$ cat src/rtl/noc_pkg.sv
// Shared types and helpers for the NoC input port.
// Flit layout, port encoding and XY routing.
package noc_pkg;

    localparam int FLIT_W  = 16;
    localparam int TYPE_HI = 15;
    localparam int TYPE_LO = 14;
    localparam int DX_HI   = 7;
    localparam int DX_LO   = 4;
    localparam int DY_HI   = 3;
    localparam int DY_LO   = 0;

    typedef enum logic [1:0] {
        FLIT_BODY   = 2'b00,
        FLIT_HEAD   = 2'b01,
        FLIT_TAIL   = 2'b10,
        FLIT_SINGLE = 2'b11
    } flit_type_e;

    typedef enum logic [2:0] {
        PORT_LOCAL = 3'd0,
        PORT_NORTH = 3'd1,
        PORT_SOUTH = 3'd2,
        PORT_EAST  = 3'd3,
        PORT_WEST  = 3'd4
    } port_e;

    // Dimension-ordered routing: resolve X first, then Y.
    function automatic port_e xy_route(
        input logic [3:0] dst_x,
        input logic [3:0] dst_y,
        input logic [3:0] loc_x,
        input logic [3:0] loc_y
    );
        port_e p;
        if (dst_x > loc_x)      p = PORT_EAST;
        else if (dst_x < loc_x) p = PORT_WEST;
        else if (dst_y > loc_y) p = PORT_NORTH;
        else if (dst_y < loc_y) p = PORT_SOUTH;
        else                    p = PORT_LOCAL;
        return p;
    endfunction

endpackage

$ cat src/rtl/noc_fifo.sv
// Circular flit buffer with occupancy counter.
// Full/empty come from the count; pointers wrap naturally.
module noc_fifo #(
    parameter int DEPTH = 4,
    parameter int WIDTH = 16
) (
    input  logic                       clk,
    input  logic                       rst,
    input  logic                       push_i,
    input  logic                       pop_i,
    input  logic [WIDTH-1:0]           wdata_i,
    output logic [WIDTH-1:0]           rdata_o,
    output logic [$clog2(DEPTH+1)-1:0] count_o,
    output logic                       full_o,
    output logic                       empty_o
);

    localparam int AW = $clog2(DEPTH);
    localparam int CW = $clog2(DEPTH+1);

    logic [WIDTH-1:0] mem_q [DEPTH];
    logic [AW-1:0]    wr_ptr_q, wr_ptr_d;
    logic [AW-1:0]    rd_ptr_q, rd_ptr_d;
    logic [CW-1:0]    count_q, count_d;
    logic             push_ok, pop_ok;

    assign full_o  = (count_q == CW'(DEPTH));
    assign empty_o = (count_q == '0);
    assign count_o = count_q;
    assign push_ok = push_i && !full_o;
    assign pop_ok  = pop_i && !empty_o;

    // Empty buffer presents zero rather than stale storage.
    assign rdata_o = empty_o ? '0 : mem_q[rd_ptr_q];

    // Next pointer and occupancy values.
    always_comb begin
        wr_ptr_d = wr_ptr_q;
        rd_ptr_d = rd_ptr_q;
        count_d  = count_q;
        if (push_ok) wr_ptr_d = wr_ptr_q + AW'(1);
        if (pop_ok)  rd_ptr_d = rd_ptr_q + AW'(1);
        count_d = count_q + CW'(push_ok) - CW'(pop_ok);
    end

    // Pointer and count state.
    always_ff @(posedge clk or posedge rst) begin
        if (rst) begin
            wr_ptr_q <= '0;
            rd_ptr_q <= '0;
            count_q  <= '0;
        end else begin
            wr_ptr_q <= wr_ptr_d;
            rd_ptr_q <= rd_ptr_d;
            count_q  <= count_d;
        end
    end

    // Storage write; contents are qualified by count so need no reset.
    always_ff @(posedge clk) begin
        if (push_ok) mem_q[wr_ptr_q] <= wdata_i;
    end

endmodule

$ cat src/rtl/noc_input_port.sv
// Credit-based NoC input port: flit buffer, packet framing
// tracker, XY route selection and credit return.
module noc_input_port
    import noc_pkg::*;
#(
    parameter int         DEPTH   = 4,
    parameter logic [3:0] LOCAL_X = 4'd0,
    parameter logic [3:0] LOCAL_Y = 4'd0
) (
    input  logic                       clk,
    input  logic                       rst,
    input  logic                       enable,
    input  logic [FLIT_W-1:0]          data,
    output logic                       credit,
    output logic                       out_valid,
    output logic [FLIT_W-1:0]          out_data,
    output logic [2:0]                 out_port,
    input  logic                       out_ready,
    output logic [$clog2(DEPTH+1)-1:0] count,
    output logic                       overflow,
    output logic                       frame_err
);

    typedef enum logic {
        ST_IDLE = 1'b0,
        ST_PKT  = 1'b1
    } state_e;

    state_e     state_q;
    port_e      route_q;
    logic       credit_q;
    logic       overflow_q;
    logic       frame_err_q;
    logic       full, empty, pop;
    flit_type_e hd_type;
    port_e      hd_route;
    port_e      port_sel;
    logic       hd_is_start;

    noc_fifo #(
        .DEPTH (DEPTH),
        .WIDTH (FLIT_W)
    ) u_fifo (
        .clk     (clk),
        .rst     (rst),
        .push_i  (enable),
        .pop_i   (pop),
        .wdata_i (data),
        .rdata_o (out_data),
        .count_o (count),
        .full_o  (full),
        .empty_o (empty)
    );

    assign out_valid   = !empty;
    assign pop         = out_valid && out_ready;
    assign hd_type     = flit_type_e'(out_data[TYPE_HI:TYPE_LO]);
    assign hd_is_start = (hd_type == FLIT_HEAD) || (hd_type == FLIT_SINGLE);
    assign hd_route    = xy_route(out_data[DX_HI:DX_LO],
                                  out_data[DY_HI:DY_LO],
                                  LOCAL_X, LOCAL_Y);

    // Inside a packet the latched route holds; between packets
    // a packet-start flit routes itself, anything else goes local.
    always_comb begin
        port_sel = PORT_LOCAL;
        if (state_q == ST_PKT) port_sel = route_q;
        else if (hd_is_start)  port_sel = hd_route;
    end

    assign out_port  = port_sel;
    assign credit    = credit_q;
    assign overflow  = overflow_q;
    assign frame_err = frame_err_q;

    // Framing FSM with route latch, credit return and sticky flags.
    always_ff @(posedge clk or posedge rst) begin
        if (rst) begin
            state_q     <= ST_IDLE;
            route_q     <= PORT_LOCAL;
            credit_q    <= 1'b0;
            overflow_q  <= 1'b0;
            frame_err_q <= 1'b0;
        end else begin
            credit_q <= pop;
            if (enable && full) overflow_q <= 1'b1;
            if (pop) begin
                unique case (hd_type)
                    FLIT_HEAD: begin
                        if (state_q == ST_PKT) frame_err_q <= 1'b1;
                        state_q <= ST_PKT;
                        route_q <= hd_route;
                    end
                    FLIT_SINGLE: begin
                        if (state_q == ST_PKT) frame_err_q <= 1'b1;
                        state_q <= ST_IDLE;
                    end
                    FLIT_BODY: begin
                        if (state_q == ST_IDLE) frame_err_q <= 1'b1;
                    end
                    FLIT_TAIL: begin
                        if (state_q == ST_IDLE) frame_err_q <= 1'b1;
                        state_q <= ST_IDLE;
                    end
                    default: ;
                endcase
            end
        end
    end

endmodule

$ cat config.mk
export PLATFORM = ihp-sg13g2
export DESIGN_NAME = noc_input_port
export DESIGN_NICKNAME = d
export VERILOG_FILES = /design/src/rtl/noc_pkg.sv /design/src/rtl/noc_fifo.sv /design/src/rtl/noc_input_port.sv
export SDC_FILE = /design/constraint.sdc
export NUM_CORES = 1
export LEC_CHECK = 0
export ABC_CLOCK_PERIOD_IN_PS = 1200
export BUFFER_PORTS_ARGS = -buffer_cell sg13g2_buf_1
export CAP_MARGIN = 10
export CORE_ASPECT_RATIO = 2
export CORE_MARGIN = 20
export CORE_UTILIZATION = 25
export CTS_CLUSTER_SIZE = 5
export DETAILED_ROUTE_END_ITERATION = 7
export PLACE_DENSITY_LB_ADDON = 0.3
export SLEW_MARGIN = 10
export SYNTH_ARGS = -nofsm -noshare
export SYNTH_HDL_FRONTEND = slang
export SYNTH_SLANG_ARGS = --single-unit
export TNS_END_PERCENT = 1
$ cat constraint.sdc
create_clock -name clk -period 1.2 [get_ports clk]
set_clock_uncertainty 0.1 [all_clocks]
set_input_delay 0.12 -clock clk [delete_from_list [all_inputs] [get_ports clk]]
set_output_delay 0.12 -clock clk [all_outputs]
set_load 0.01 [all_outputs]
==> results by group, run 1 <==
Route
  – Wirelength per Cell: 27.9 um
  – Drt pass-1 iters: 4
  – Routed via count: between 2,000 and 2,500
  – Routed Antenna Nets: 0
  – DRC Markers: 0
  – Vias per cell: about 5.5
  – Final wirelength: between 10,000 and 15,000 um
  – Detailed Route Iter0 Violations: between 70 and 80

Floorplanning
  – Die Y: 270 um
  – Initial core utilization: between 20% and 30%
  – Die ar.: roughly 42,000 um2
  – Die width: approximately 150 um
  – Placeable Area: 25,900 um2
  – Row cnt: 60
  – IO Count: 46
  – Tapcells: 0

Power and ir drop
  – Power Internal: 9.75 mW
  – Pleak: between 1000 and 1500 nW
  – Worst vdd ir: between 10 and 15 mV
  – Cell area power density: about 1500 nW/um2
  – Comb pwr share: 33.0%
  – Clk pwr share: 22.4%
  – Switching pwr: ~3.0 mW
  – Sw Share: between 20% and 30%
  – Register share of total power: 44.6%

Timing
  – Final Hold Vio Count: 0
  – Hold_ws: about 56 ps
  – RSZ-0062 raised after global routing: true
  – Slew @ Worst Pin: 208 ps
  – Setup ws final: -409 ps
  – Final period util: 134%
  – Minimum clock period: ~1600 ps
  – Maximum clock rate: 621 MHz
  – Max-fanout violation count: 1
  – Fin. max-slew vios: 0
  – Final setup violation count: 20
  – Slew HR: between 90% and 100%

Setup path
  – CP required: 980 ps
  – Endpoint class of the critical path: primary output
  – Max FO, Critical Path: 8
  – Worst Setup Start Kind: flop
  – FF-to-FF Start: u_fifo.rd_ptr_q[0]
  – Worst Reg-to-Reg Cells: 7
  – Crit path kind: flop to primary output
  – CP max stage cell: mux4_1
  – Worst R2R End: route_q[0]
  – CP Data Arrival Time: ~1400 ps
  – CP most frequent cell: buf_8
  – Setup slack, reg-to-reg: -110 ps
  – Worst-path cell chain: buf_8 > buf_8 > mux4_1 > nor4_2 > and2_1 > o21ai_1 > buf_2
  – CP max stage delay: 250 ps

Synthesis
  – Seq/Total Area, Yosys: between 50% and 60%
  – Cell count after synthesis: between 200 and 250
  – Cell Area, Synth: ~6600 um2
  – Synth Register Bits: just under 80
  – Synth warn: 1
  – Complex-gate fraction of the synthesized area: 2.12%
  – Post-synthesis mux area share: a little over a quarter
  – Mean Syn Cell Area: around 27 um2
  – Yosys cell types: 32
  – XOR/XNOR Fraction of Synth Area: about 1.1%
  – Post-synthesis simple-gate area fraction: ~6.7%
  – Largest family of logic cells by synthesized area: multiplexers

Final layout
  – Synth-to-layout area growth: 32.8%
  – Ant diodes: 0
  – Most frequent cells in the layout: 75 x dfrbpq_1, 66 x mux2_1, 65 x buf_1
  – Final instance area: just under 9000 um2
  – Share of cells above drive strength 1: around 14%
  – Commonest non-fill, non-tap cell in the layout: dfrbpq_1
  – Final #Nets: 449
  – Final core utilization: 33.8%

Outcome
  – Outcome: finished, violations left
  – Failing checks: fanout limit, setup timing

Hold path
  – Worst hold path type: input pin to asynchronous set/reset pin

Clock tree
  – Total CTS buffers: 17
  – Clk Latency, worst-skew pair: a little under 300 ps
  – Longest Clk Path Bufs: 2
  – Clock transition at path regs: ~30 ps
  – CTS Sinks: slightly below 80
  – CTS tree: done
  – Root buf cell: buf_8
  – H-Tree Level Count: 4

Global route
  – First-pass GRT wire length: approximately 18,000 um
  – Metal4 GRT Util: 0%
  – Number of global-route vias before repair: roughly 2,600
  – Busiest grt layer: Metal2
  – Metal3 Track Usage GR: 6.20%
  – Largest net degree at the start of global routing: 17
  – GRT Util Overall: between 4 and 5%
  – GRT overflow: 0
  – Antenna violations before repair: 0
  – GR Util Metal2: 10.9%

Placed design
  – Routability cong.: a little under 0.5
  – I/O Buffers: 44
  – DP HPWL: 9320 um
  – Post-Place Cell Area: ~7500 um2

Flow run
  – Max cap viols: 0
## synthesized netlist by cell type, drive strengths merged
cell | number | area (um2)
tielo | 1 | 7.26
a22oi | 1 | 10.8
o21ai | 6 | 54.4
and2 | 19 | 172
mux2 | 66 | 1200
xnor2 | 4 | 58.1
a21o | 1 | 12.7
tiehi | 1 | 7.26
buf | 15 | 307
dfrbpq | 77 | 3770
mux4 | 16 | 610
xor2 | 1 | 14.5
nor2b | 1 | 9.07
a21oi | 3 | 32.7
nand2b | 1 | 9.07
nand2 | 4 | 29.0
and3 | 2 | 25.4
nor2 | 5 | 39.9
inv | 7 | 39.9
a221oi | 2 | 29.0
or2 | 2 | 18.1
nand3 | 5 | 45.4
nor4 | 2 | 43.5
nor3 | 3 | 34.5
nand3b | 1 | 12.7
## final cells by class
| cell class | instances | area, um2 |
|---|---|---|
| Multi-Input combinational cell | 145 | 2460 |
| Timing Repair Buffer | 116 | 1240 |
| Inverter | 7 | 45.4 |
| Sequential cell | 77 | 3780 |
| Clock inverter | 3 | 16.3 |
| Clock buffer | 17 | 749 |
| Tie cell | 65 | 472 |
| Fill cell | 1663 | 17200 |
## cells by family after synthesis
logic type | Yosys count
muxes | 82
DFF | 77
and+or+nand+nor | 45
buffers and inverters | 22
AOI/OAI and AO/OA | 13
xor gates and xnor gates | 5
other | 2
## per-layer routing
layer,routed length (um),up-vias
Metal2,6760,1059
Metal1,-,1265
Metal4,83,0
Metal3,5140,20
Metal5,0,-
## critical path, delay by kind of cell, from the launching register on
family	cells	cell delay [ps]
flip-flops	1	180
AO/OA/AOI/OAI	1	60
multiplexers	1	250
buffers and inverters	3	300
AND/OR/NAND/NOR	2	300
## power groups by stage
| stage | combinational, mW | sequential, mW | clock (mW) |
|---|---|---|---|
| global route | 4.63 | 5.77 | 2.98 |
| CTS | 4.16 | 5.68 | 2.90 |
| global placement | 3.97 | 5.70 | 0 |
| finish | 4.20 | 5.67 | 2.85 |
| detailed placement | 4.01 | 5.71 | 0 |
| floorplan | 2.87 | 5.55 | 0 |
## worst max path at each step
stage	slack [ps]	startpoint	cells after the start	to
after floorplan	20	u_fifo.count_o[0]	6	u_fifo.mem_q[0][10]
after global placement	-130	u_fifo.rd_ptr_q[0]	7	out_port[0]
after detailed placement	-130	u_fifo.rd_ptr_q[0]	7	out_port[0]
after CTS	-430	u_fifo.rd_ptr_q[0]	7	out_port[0]
after global routing	-530	u_fifo.rd_ptr_q[0]	7	out_port[0]
final	-410	u_fifo.rd_ptr_q[0]	7	out_port[0]
## registers in the layout (all words and copies together), names as in the netlist
| name | cells |
|---|---|
| credit | 1 |
| state_q | 1 |
| u_fifo.count_o | 3 |
| frame_err | 1 |
| route_q | 2 |
| u_fifo.rd_ptr_q | 2 |
| overflow | 1 |
| u_fifo.mem_q | 64 |
| u_fifo.wr_ptr_q | 2 |
## timing repair
action                                 4_1_cts  5_1_grt
pin swaps                                    5        5
setup endpoints to repair                   77       80
setup buffers                                2        1
hold buffers                                19        0
cloned                                       0        0
endpoints found under the hold margin       64        0
resized for setup                           16       26
## stage by stage
stage | setup WS (ps) | power (mW) | std cells | TNS (ps)
floorplan | 18.7 | 8.42 | 309 | 0
global placement | -128 | 9.67 | 388 | -968
detailed placement | -134 | 9.72 | 388 | -1880
CTS | -434 | 12.7 | 429 | -4330
global route | -532 | 13.4 | 430 | -5390
finish | -409 | 12.7 | 430 | -3180
Note: power is estimated with default switching activity, not from simulation.
==> run 2, diff against run 1 <==
CORE_UTILIZATION = 52   (was 25)
PLACE_DENSITY_LB_ADDON = 0.2   (was 0.3)
==> run 2 against run 1 <==
The run still ends with fanout limit, setup timing unresolved. Register-to-register slack got worse by 60 ps. Worst setup slack better by 51 ps. Final cell count increased by 0.93%. Power is 1.8% higher. Flip-flop and latch count unchanged. Global-route usage up 2.9 points. Design area up 1.4%. Via count increased by 0.64%. Sequential share of layout area is 0.59 points lower.
==> results by group, run 2 (same netlist as run 1, synthesis figures left out) <==
Outcome
  – Outcome: finished, violations left (unchanged)
  – Failing checks: fanout limit, setup timing (unchanged)

Hold path
  – Min-Delay Endpoint: overflow
  – Hold path depth: 4
  – Worst hold path type: input pin to flop (was input pin to asynchronous set/reset pin)
  – Min-delay src: enable

Power and ir drop
  – Worst vdd ir: 15.7 mV (was 12.3 mV)
  – Final Power: 12.9 mW (was 12.7 mW)
  – Cell area power density: 1460 nW/um2 (was 1450 nW/um2)
  – Pleak: 288 nW (was 1130 nW)

Route
  – Wirelength per Cell: 26.0 um (was 27.9 um)
  – Drt pass-1 iters: 4 (unchanged)
  – Routed via count: 2,359 (was 2,344)
  – Metal4 Routed Length: 118 um (was 83 um)
  – WL Metal3: 4510 um (was 5140 um)
  – Final wirelength: 11,300 um (was 12,000 um)
  – Detailed Route Iter0 Violations: 80 (was 78)
  – DRC Markers: 0 (unchanged)
  – Top Layer Used: Metal4 (unchanged)
  – Routed Antenna Nets: 0 (unchanged)
  – Vias per cell: 5.44 (was 5.45)
  – Routed length on Metal2: 6650 um (was 6760 um)

Final layout
  – Max reg flops: 64 (unchanged)
  – Final instance area: 8880 um2 (was 8750 um2)
  – Most flops, register: u_fifo.mem_q (unchanged)
  – Ant diodes: 0 (unchanged)
  – Final #Nets: 453 (was 449)
  – Commonest non-fill, non-tap cell in the layout: dfrbpq_1 (unchanged)
  – Share of cells above drive strength 1: 15.2% (was 14.2%)
  – Most frequent cells in the layout: 74 x dfrbpq_1, 67 x buf_1, 66 x mux2_1 (was 75 x dfrbpq_1, 66 x mux2_1, 65 x buf_1)
  – Finished Layout Cells: 434 (was 430)
  – Synth-to-layout area growth: 34.7% (was 32.8%)

Floorplanning
  – Die ar.: 23,800 um2 (was 41,700 um2)
  – Row cnt: 41 (was 60)
  – Die width: 120 um (was 155 um)
  – Initial core utilization: 53.7% (was 25.4%)
  – IO Count: 46 (unchanged)
  – Die Y: 199 um (was 270 um)
  – Placeable Area: 12,300 um2 (was 25,900 um2)
  – Tapcells: 0 (unchanged)

Global route
  – GRT Util Overall: 7.06% (was 4.14%)
  – Largest net degree at the start of global routing: 17 (unchanged)
  – Number of global-route vias before repair: 2,585 (was 2,618)
  – First-pass GRT wire length: 17,600 um (was 18,300 um)
  – GRT overflow: 0 (unchanged)
  – Antenna violations before repair: 0 (unchanged)

Placed design
  – Total placed cells including tap cells: 388 (unchanged)
  – DP HPWL: 8330 um (was 9320 um)
  – I/O Buffers: 44 (unchanged)
  – Routability cong.: 0.490 (about the same)
  – Post-Place Cell Area: 7620 um2 (was 7520 um2)

Timing
  – Slew HR: 92.4% (was 91.7%)
  – Maximum clock rate: 642 MHz (was 621 MHz)
  – Setup ws final: -358 ps (was -409 ps)
  – Hold_ws: 29.0 ps (was 56.4 ps)
  – Minimum clock period: 1560 ps (was 1610 ps)
  – Final setup violation count: 22 (was 20)
  – Fin. max-slew vios: 0 (unchanged)
  – Final Hold Vio Count: 0 (unchanged)
  – Max-fanout violation count: 1 (unchanged)
  – RSZ-0062 raised after global routing: true (unchanged)
  – Final period util: 130% (was 134%)
  – Slew @ Worst Pin: 191 ps (was 208 ps)

Setup path
  – CP Data Arrival Time: 1340 ps (was 1390 ps)
  – CP required: 980 ps (about the same)
  – Worst Reg-to-Reg Cells: 8 (was 7)
  – Crit path kind: flop to primary output (unchanged)
  – Setup slack, reg-to-reg: -170 ps (was -110 ps)
  – Worst R2R End: route_q[1] (was route_q[0])
  – Max FO, Critical Path: 6 (was 8)
  – FF-to-FF Start: u_fifo.rd_ptr_q[0] (unchanged)
  – Endpoint class of the critical path: primary output (unchanged)
  – Worst Setup Start Kind: flop (unchanged)

Flow run
  – Max cap viols: 0 (unchanged)

Clock tree
  – CTS tree: done (unchanged)
  – Root buf cell: buf_8 (unchanged)
  – Longest Clk Path Bufs: 2 (unchanged)
  – Total CTS buffers: 17 (unchanged)
  – Clock transition at path regs: 30 ps (about the same)
  – CTS Sinks: 77 (unchanged)
  – H-Tree Level Count: 4 (unchanged)
  – Clk Latency, worst-skew pair: 290 ps (about the same)
## run 2: cell types whose count changed in the layout (fill, tap and decap cells not counted), moves of 2 or more
cell | previous run | this run
buf_4 | 9 | 2
buf_2 | 15 | 21
buf_16 | 16 | 19
buf_1 | 65 | 67
buf_8 | 9 | 11
## run 2: worst max-delay path, stage by stage, from the launching register on
cell and delay, ps:
dfrbpq_1 180, buf_8 90, buf_2 90, mux4_1 250, nor4_2 150, and2_1 130, o21ai_1 60, buf_2 90
## run 2: how the worst max path moves through the flow
stage                             from             endpoint  slack, ps  cells past startpoint
floorplan            u_fifo.count_o[0]  u_fifo.mem_q[0][10]         20                      6
global placement    u_fifo.rd_ptr_q[0]           route_q[0]        -70                      7
detailed placement  u_fifo.rd_ptr_q[0]          out_port[0]       -120                      8
CTS                 u_fifo.rd_ptr_q[0]          out_port[0]       -390                      7
global route        u_fifo.rd_ptr_q[0]          out_port[0]       -480                      7
finish              u_fifo.rd_ptr_q[0]          out_port[0]       -360                      7
## run 2: power by group
group	total [mW]	internal [mW]	switching (mW)
Clock	2.82	2.00	0.823
Sequential	5.71	5.22	0.488
Combinational	4.41	2.72	1.69
Total	12.9	9.94	3.00
## run 2: repair_timing
action | in CTS | in global routing
gates resized for setup | 29 | 8
setup endpoints to repair | 32 | 36
endpoints found under the hold margin | 65 | 0
hold buffers | 17 | 0
pin swaps | 5 | 5
setup buffers | 8 | 1
## run 2: area by class of cell
cell class	instances	area, um2
clock buffers	17	749
clock inverters	3	16.3
fillers	521	3390
inverters	7	43.5
multi-input cells	145	2470
flip-flops and latches	77	3780
tie cells	65	472
repair buffers	120	1360
## run 2: through the flow
step           TNS (ps)  utilization (%)  worst slack (ps)
2_1_floorplan         0                -              18.7
3_3_place_gp       -380             62.1             -74.1
3_5_place_dp       -618             62.1              -115
4_1_cts           -4520             72.2              -386
5_1_grt           -5830             72.3              -483
6_report          -4270             72.3              -358
## run 2: metal layers
layer / global-route usage [%] / vias up
Metal1: - / 1284
Metal2: 19.4 / 1052
Metal3: 10.0 / 23
Metal4: 0 / 0
Metal5: 0 / -
==> run 3, diff against run 2 <==
SETUP_SLACK_MARGIN = 0.5   (was unset)
==> run 3 against run 2 <==
The flow finishes with violations (hold timing, fanout limit, setup timing). Die area unchanged. Critical path depth down 1. Power down 0.40%. Sequential power up 0.7%. Count of clock-buffer cells in the layout up 12. Worst setup slack worse by 5.4 ps. Flip-flop and latch count unchanged. Routed wire length up 0.25%. Non-clock buffer count down 15. Combinational power down 5.0%. Design area down 0.39%. Largest power group unchanged.
==> results by group, run 3 (same netlist as run 1, synthesis figures left out) <==
Setup path
  – Worst R2R End: route_q[0] (was route_q[1])
  – Worst-path cell chain: buf_8 > mux4_1 > nor4_2 > and2_1 > o21ai_1 > buf_2 (was buf_8 > buf_2 > mux4_1 > nor4_2 > and2_1 > o21ai_1 > buf_2)
  – Worst Setup Start Kind: flop (unchanged)
  – CP max stage delay: 250 ps (about the same)
  – Endpoint class of the critical path: primary output (unchanged)
  – Worst Reg-to-Reg Cells: 6 (was 8)
  – CP Data Arrival Time: 1340 ps (about the same)
  – Buf/Inv on CP: 2 (was 3)
  – CP required: 980 ps (about the same)
  – WP depth: 6 (was 7)
  – Critical path's top delay family: simple AND/OR/NAND/NOR gates (unchanged)
  – CP max stage cell: mux4_1 (unchanged)
  – FF-to-FF Start: u_fifo.rd_ptr_q[0] (unchanged)
  – Setup slack, reg-to-reg: -100 ps (was -170 ps)
  – Crit path kind: flop to primary output (unchanged)
  – Max FO, Critical Path: 5 (was 6)

Route
  – WL Metal3: 4350 um (was 4510 um)
  – Metal4 Routed Length: 194 um (was 118 um)
  – Routed via count: 2,364 (was 2,359)
  – Final wirelength: 11,300 um (about the same)
  – Detailed Route Iter0 Violations: 97 (was 80)
  – Wirelength per Cell: 26.2 um (was 26.0 um)
  – Drt pass-1 iters: 4 (unchanged)
  – Routed length on Metal2: 6760 um (was 6650 um)
  – Vias per cell: 5.48 (was 5.44)
  – Routed Antenna Nets: 0 (unchanged)
  – DRC Markers: 0 (unchanged)

Placed design
  – I/O Buffers: 44 (unchanged)
  – Total placed cells including tap cells: 382 (was 388)
  – Routability cong.: 0.484 (was 0.490)
  – DP HPWL: 8330 um (about the same)

Hold path
  – Min-delay src: out_ready (was enable)
  – Worst hold path type: input pin to flop (unchanged)
  – Hold path depth: 2 (was 4)
  – Min-Delay Endpoint: u_fifo.count_o[1] (was overflow)

Final layout
  – Final #Nets: 438 (was 453)
  – Ant diodes: 0 (unchanged)
  – Synth-to-layout area growth: 34.2% (was 34.7%)
  – Filler cells: 510 (was 521)
  – Share of cells above drive strength 1: 15.8% (was 15.2%)
  – Register area: 3780 um2 (about the same)
  – Max reg flops: 64 (unchanged)
  – Most frequent cells in the layout: 72 x dfrbpq_1, 66 x mux2_1, 65 x buf_1 (was 74 x dfrbpq_1, 67 x buf_1, 66 x mux2_1)
  – Finished Layout Cells: 431 (was 434)
  – Multi-input gate area: 2460 um2 (was 2470 um2)
  – Most flops, register: u_fifo.mem_q (unchanged)
  – Commonest non-fill, non-tap cell in the layout: dfrbpq_1 (unchanged)

Timing
  – Slew @ Worst Pin: 256 ps (was 191 ps)
  – Minimum clock period: 1560 ps (about the same)
  – Final period util: 130% (about the same)
  – RSZ-0062 raised after global routing: true (unchanged)
  – Fin. max-slew vios: 0 (unchanged)
  – Max-fanout violation count: 1 (unchanged)
  – Slew HR: 89.8% (was 92.4%)
  – Hold_ws: -12.3 ps (was 29.0 ps)
  – Setup ws final: -364 ps (was -358 ps)
  – Final setup violation count: 21 (was 22)
  – Maximum clock rate: 640 MHz (was 642 MHz)
  – Final Hold Vio Count: 1 (was 0)

Floorplanning
  – Tapcells: 0 (unchanged)
  – Row cnt: 41 (unchanged)
  – Initial core utilization: 53.7% (unchanged)
  – Die width: 120 um (unchanged)
  – Die ar.: 23,800 um2 (unchanged)
  – Placeable Area: 12,300 um2 (unchanged)
  – IO Count: 46 (unchanged)
  – Die Y: 199 um (unchanged)

Clock tree
  – Root buf cell: buf_8 (unchanged)
  – Total CTS buffers: 17 (unchanged)
  – CTS Sinks: 77 (unchanged)
  – H-Tree Level Count: 4 (unchanged)
  – Clk Latency, worst-skew pair: 290 ps (about the same)
  – Longest Clk Path Bufs: 2 (unchanged)
  – CTS tree: done (unchanged)
  – Clock transition at path regs: 30 ps (about the same)

Power and ir drop
  – Worst vdd ir: 8.51 mV (was 15.7 mV)
  – Cell area power density: 1460 nW/um2 (about the same)
  – Pleak: 295 nW (was 288 nW)

Outcome
  – Outcome: finished, violations left (unchanged)
  – Failing checks: hold timing, fanout limit, setup timing (was fanout limit, setup timing)

Flow run
  – Max cap viols: 0 (unchanged)

Global route
  – Antenna violations before repair: 0 (unchanged)
  – GRT Util Overall: 7.01% (was 7.06%)
  – First-pass GRT wire length: 17,400 um (was 17,600 um)
  – GRT overflow: 0 (unchanged)
  – Largest net degree at the start of global routing: 17 (unchanged)
  – Number of global-route vias before repair: 2,568 (was 2,585)
==> run 3: cell types whose count changed in the layout (fill, tap and decap cells not counted), sizes merged <==
cell,previous run,this run
buf,120,118
dlygate4sd3,17,16
==> run 3: worst reg2reg max path, stage by stage, from the launching register on <==
cell and delay, ps:
dfrbpq_2 190, buf_8 90, mux4_1 250, nor4_2 230, buf_1 130, o21ai_1 70, mux2_1 120
==> run 3: cell type report <==
class	instances	share of cell area, %
sequential	77	42.7
multi-input combinational	145	27.9
timing repair buffer	105	13.9
clock buffer	29	9.46
tie	65	5.33
inverter	7	0.492
clock inverter	3	0.185
==> run 3: routing by layer <==
| metal | share of wire (%) | GRT usage, % | vias to the layer above |
|---|---|---|---|
| Metal2 | 60 | 19.8 | 1059 |
| Metal3 | 38 | 9.54 | 37 |
| Metal1 | - | - | 1268 |
| Metal5 | 0 | 0 | - |
| Metal4 | 1.7 | 0 | 0 |
==> run 3: worst max-delay path by stage <==
stage                       start           to  slack, ps
2_1_floorplan  u_fifo.rd_ptr_q[0]  out_port[0]         70
3_3_place_gp   u_fifo.rd_ptr_q[0]   route_q[0]       -140
3_5_place_dp   u_fifo.rd_ptr_q[0]   route_q[0]       -150
4_1_cts        u_fifo.rd_ptr_q[0]  out_port[0]       -400
5_1_grt        u_fifo.rd_ptr_q[0]  out_port[0]       -450
6_report       u_fifo.rd_ptr_q[0]  out_port[0]       -360
==> run 3: timing repair <==
action | CTS | global route
cloned | 0 | 0
setup endpoints to repair | 102 | 102
pin swaps | 14 | 8
setup buffers | 1 | 0
endpoints found under the hold margin | 65 | 0
hold buffers | 16 | 0
gates resized for setup | 46 | 7
==> run 3: stage by stage <==
| step | utilization, % | setup TNS (ps) | total power, mW | cell area, um2 | setup slack [ps] |
|---|---|---|---|---|---|
| 6_report | 72.1 | -3200 | 12.9 | 8850 | -364 |
| 5_1_grt | 72.1 | -5900 | 13.5 | 8850 | -452 |
| 4_1_cts | 71.8 | -4410 | 13.0 | 8810 | -402 |
| 3_5_place_dp | 61.0 | -749 | 9.58 | 7490 | -149 |
| 3_3_place_gp | 61.0 | -731 | 9.50 | 7490 | -145 |
| 2_1_floorplan | - | 0 | 8.48 | 7100 | 66.0 |
==> run 3: report_power, final <==
group	internal [mW]	switching (mW)	total, mW
clock network	2.11	0.846	2.96
logic	2.59	1.60	4.19
registers	5.23	0.519	5.75
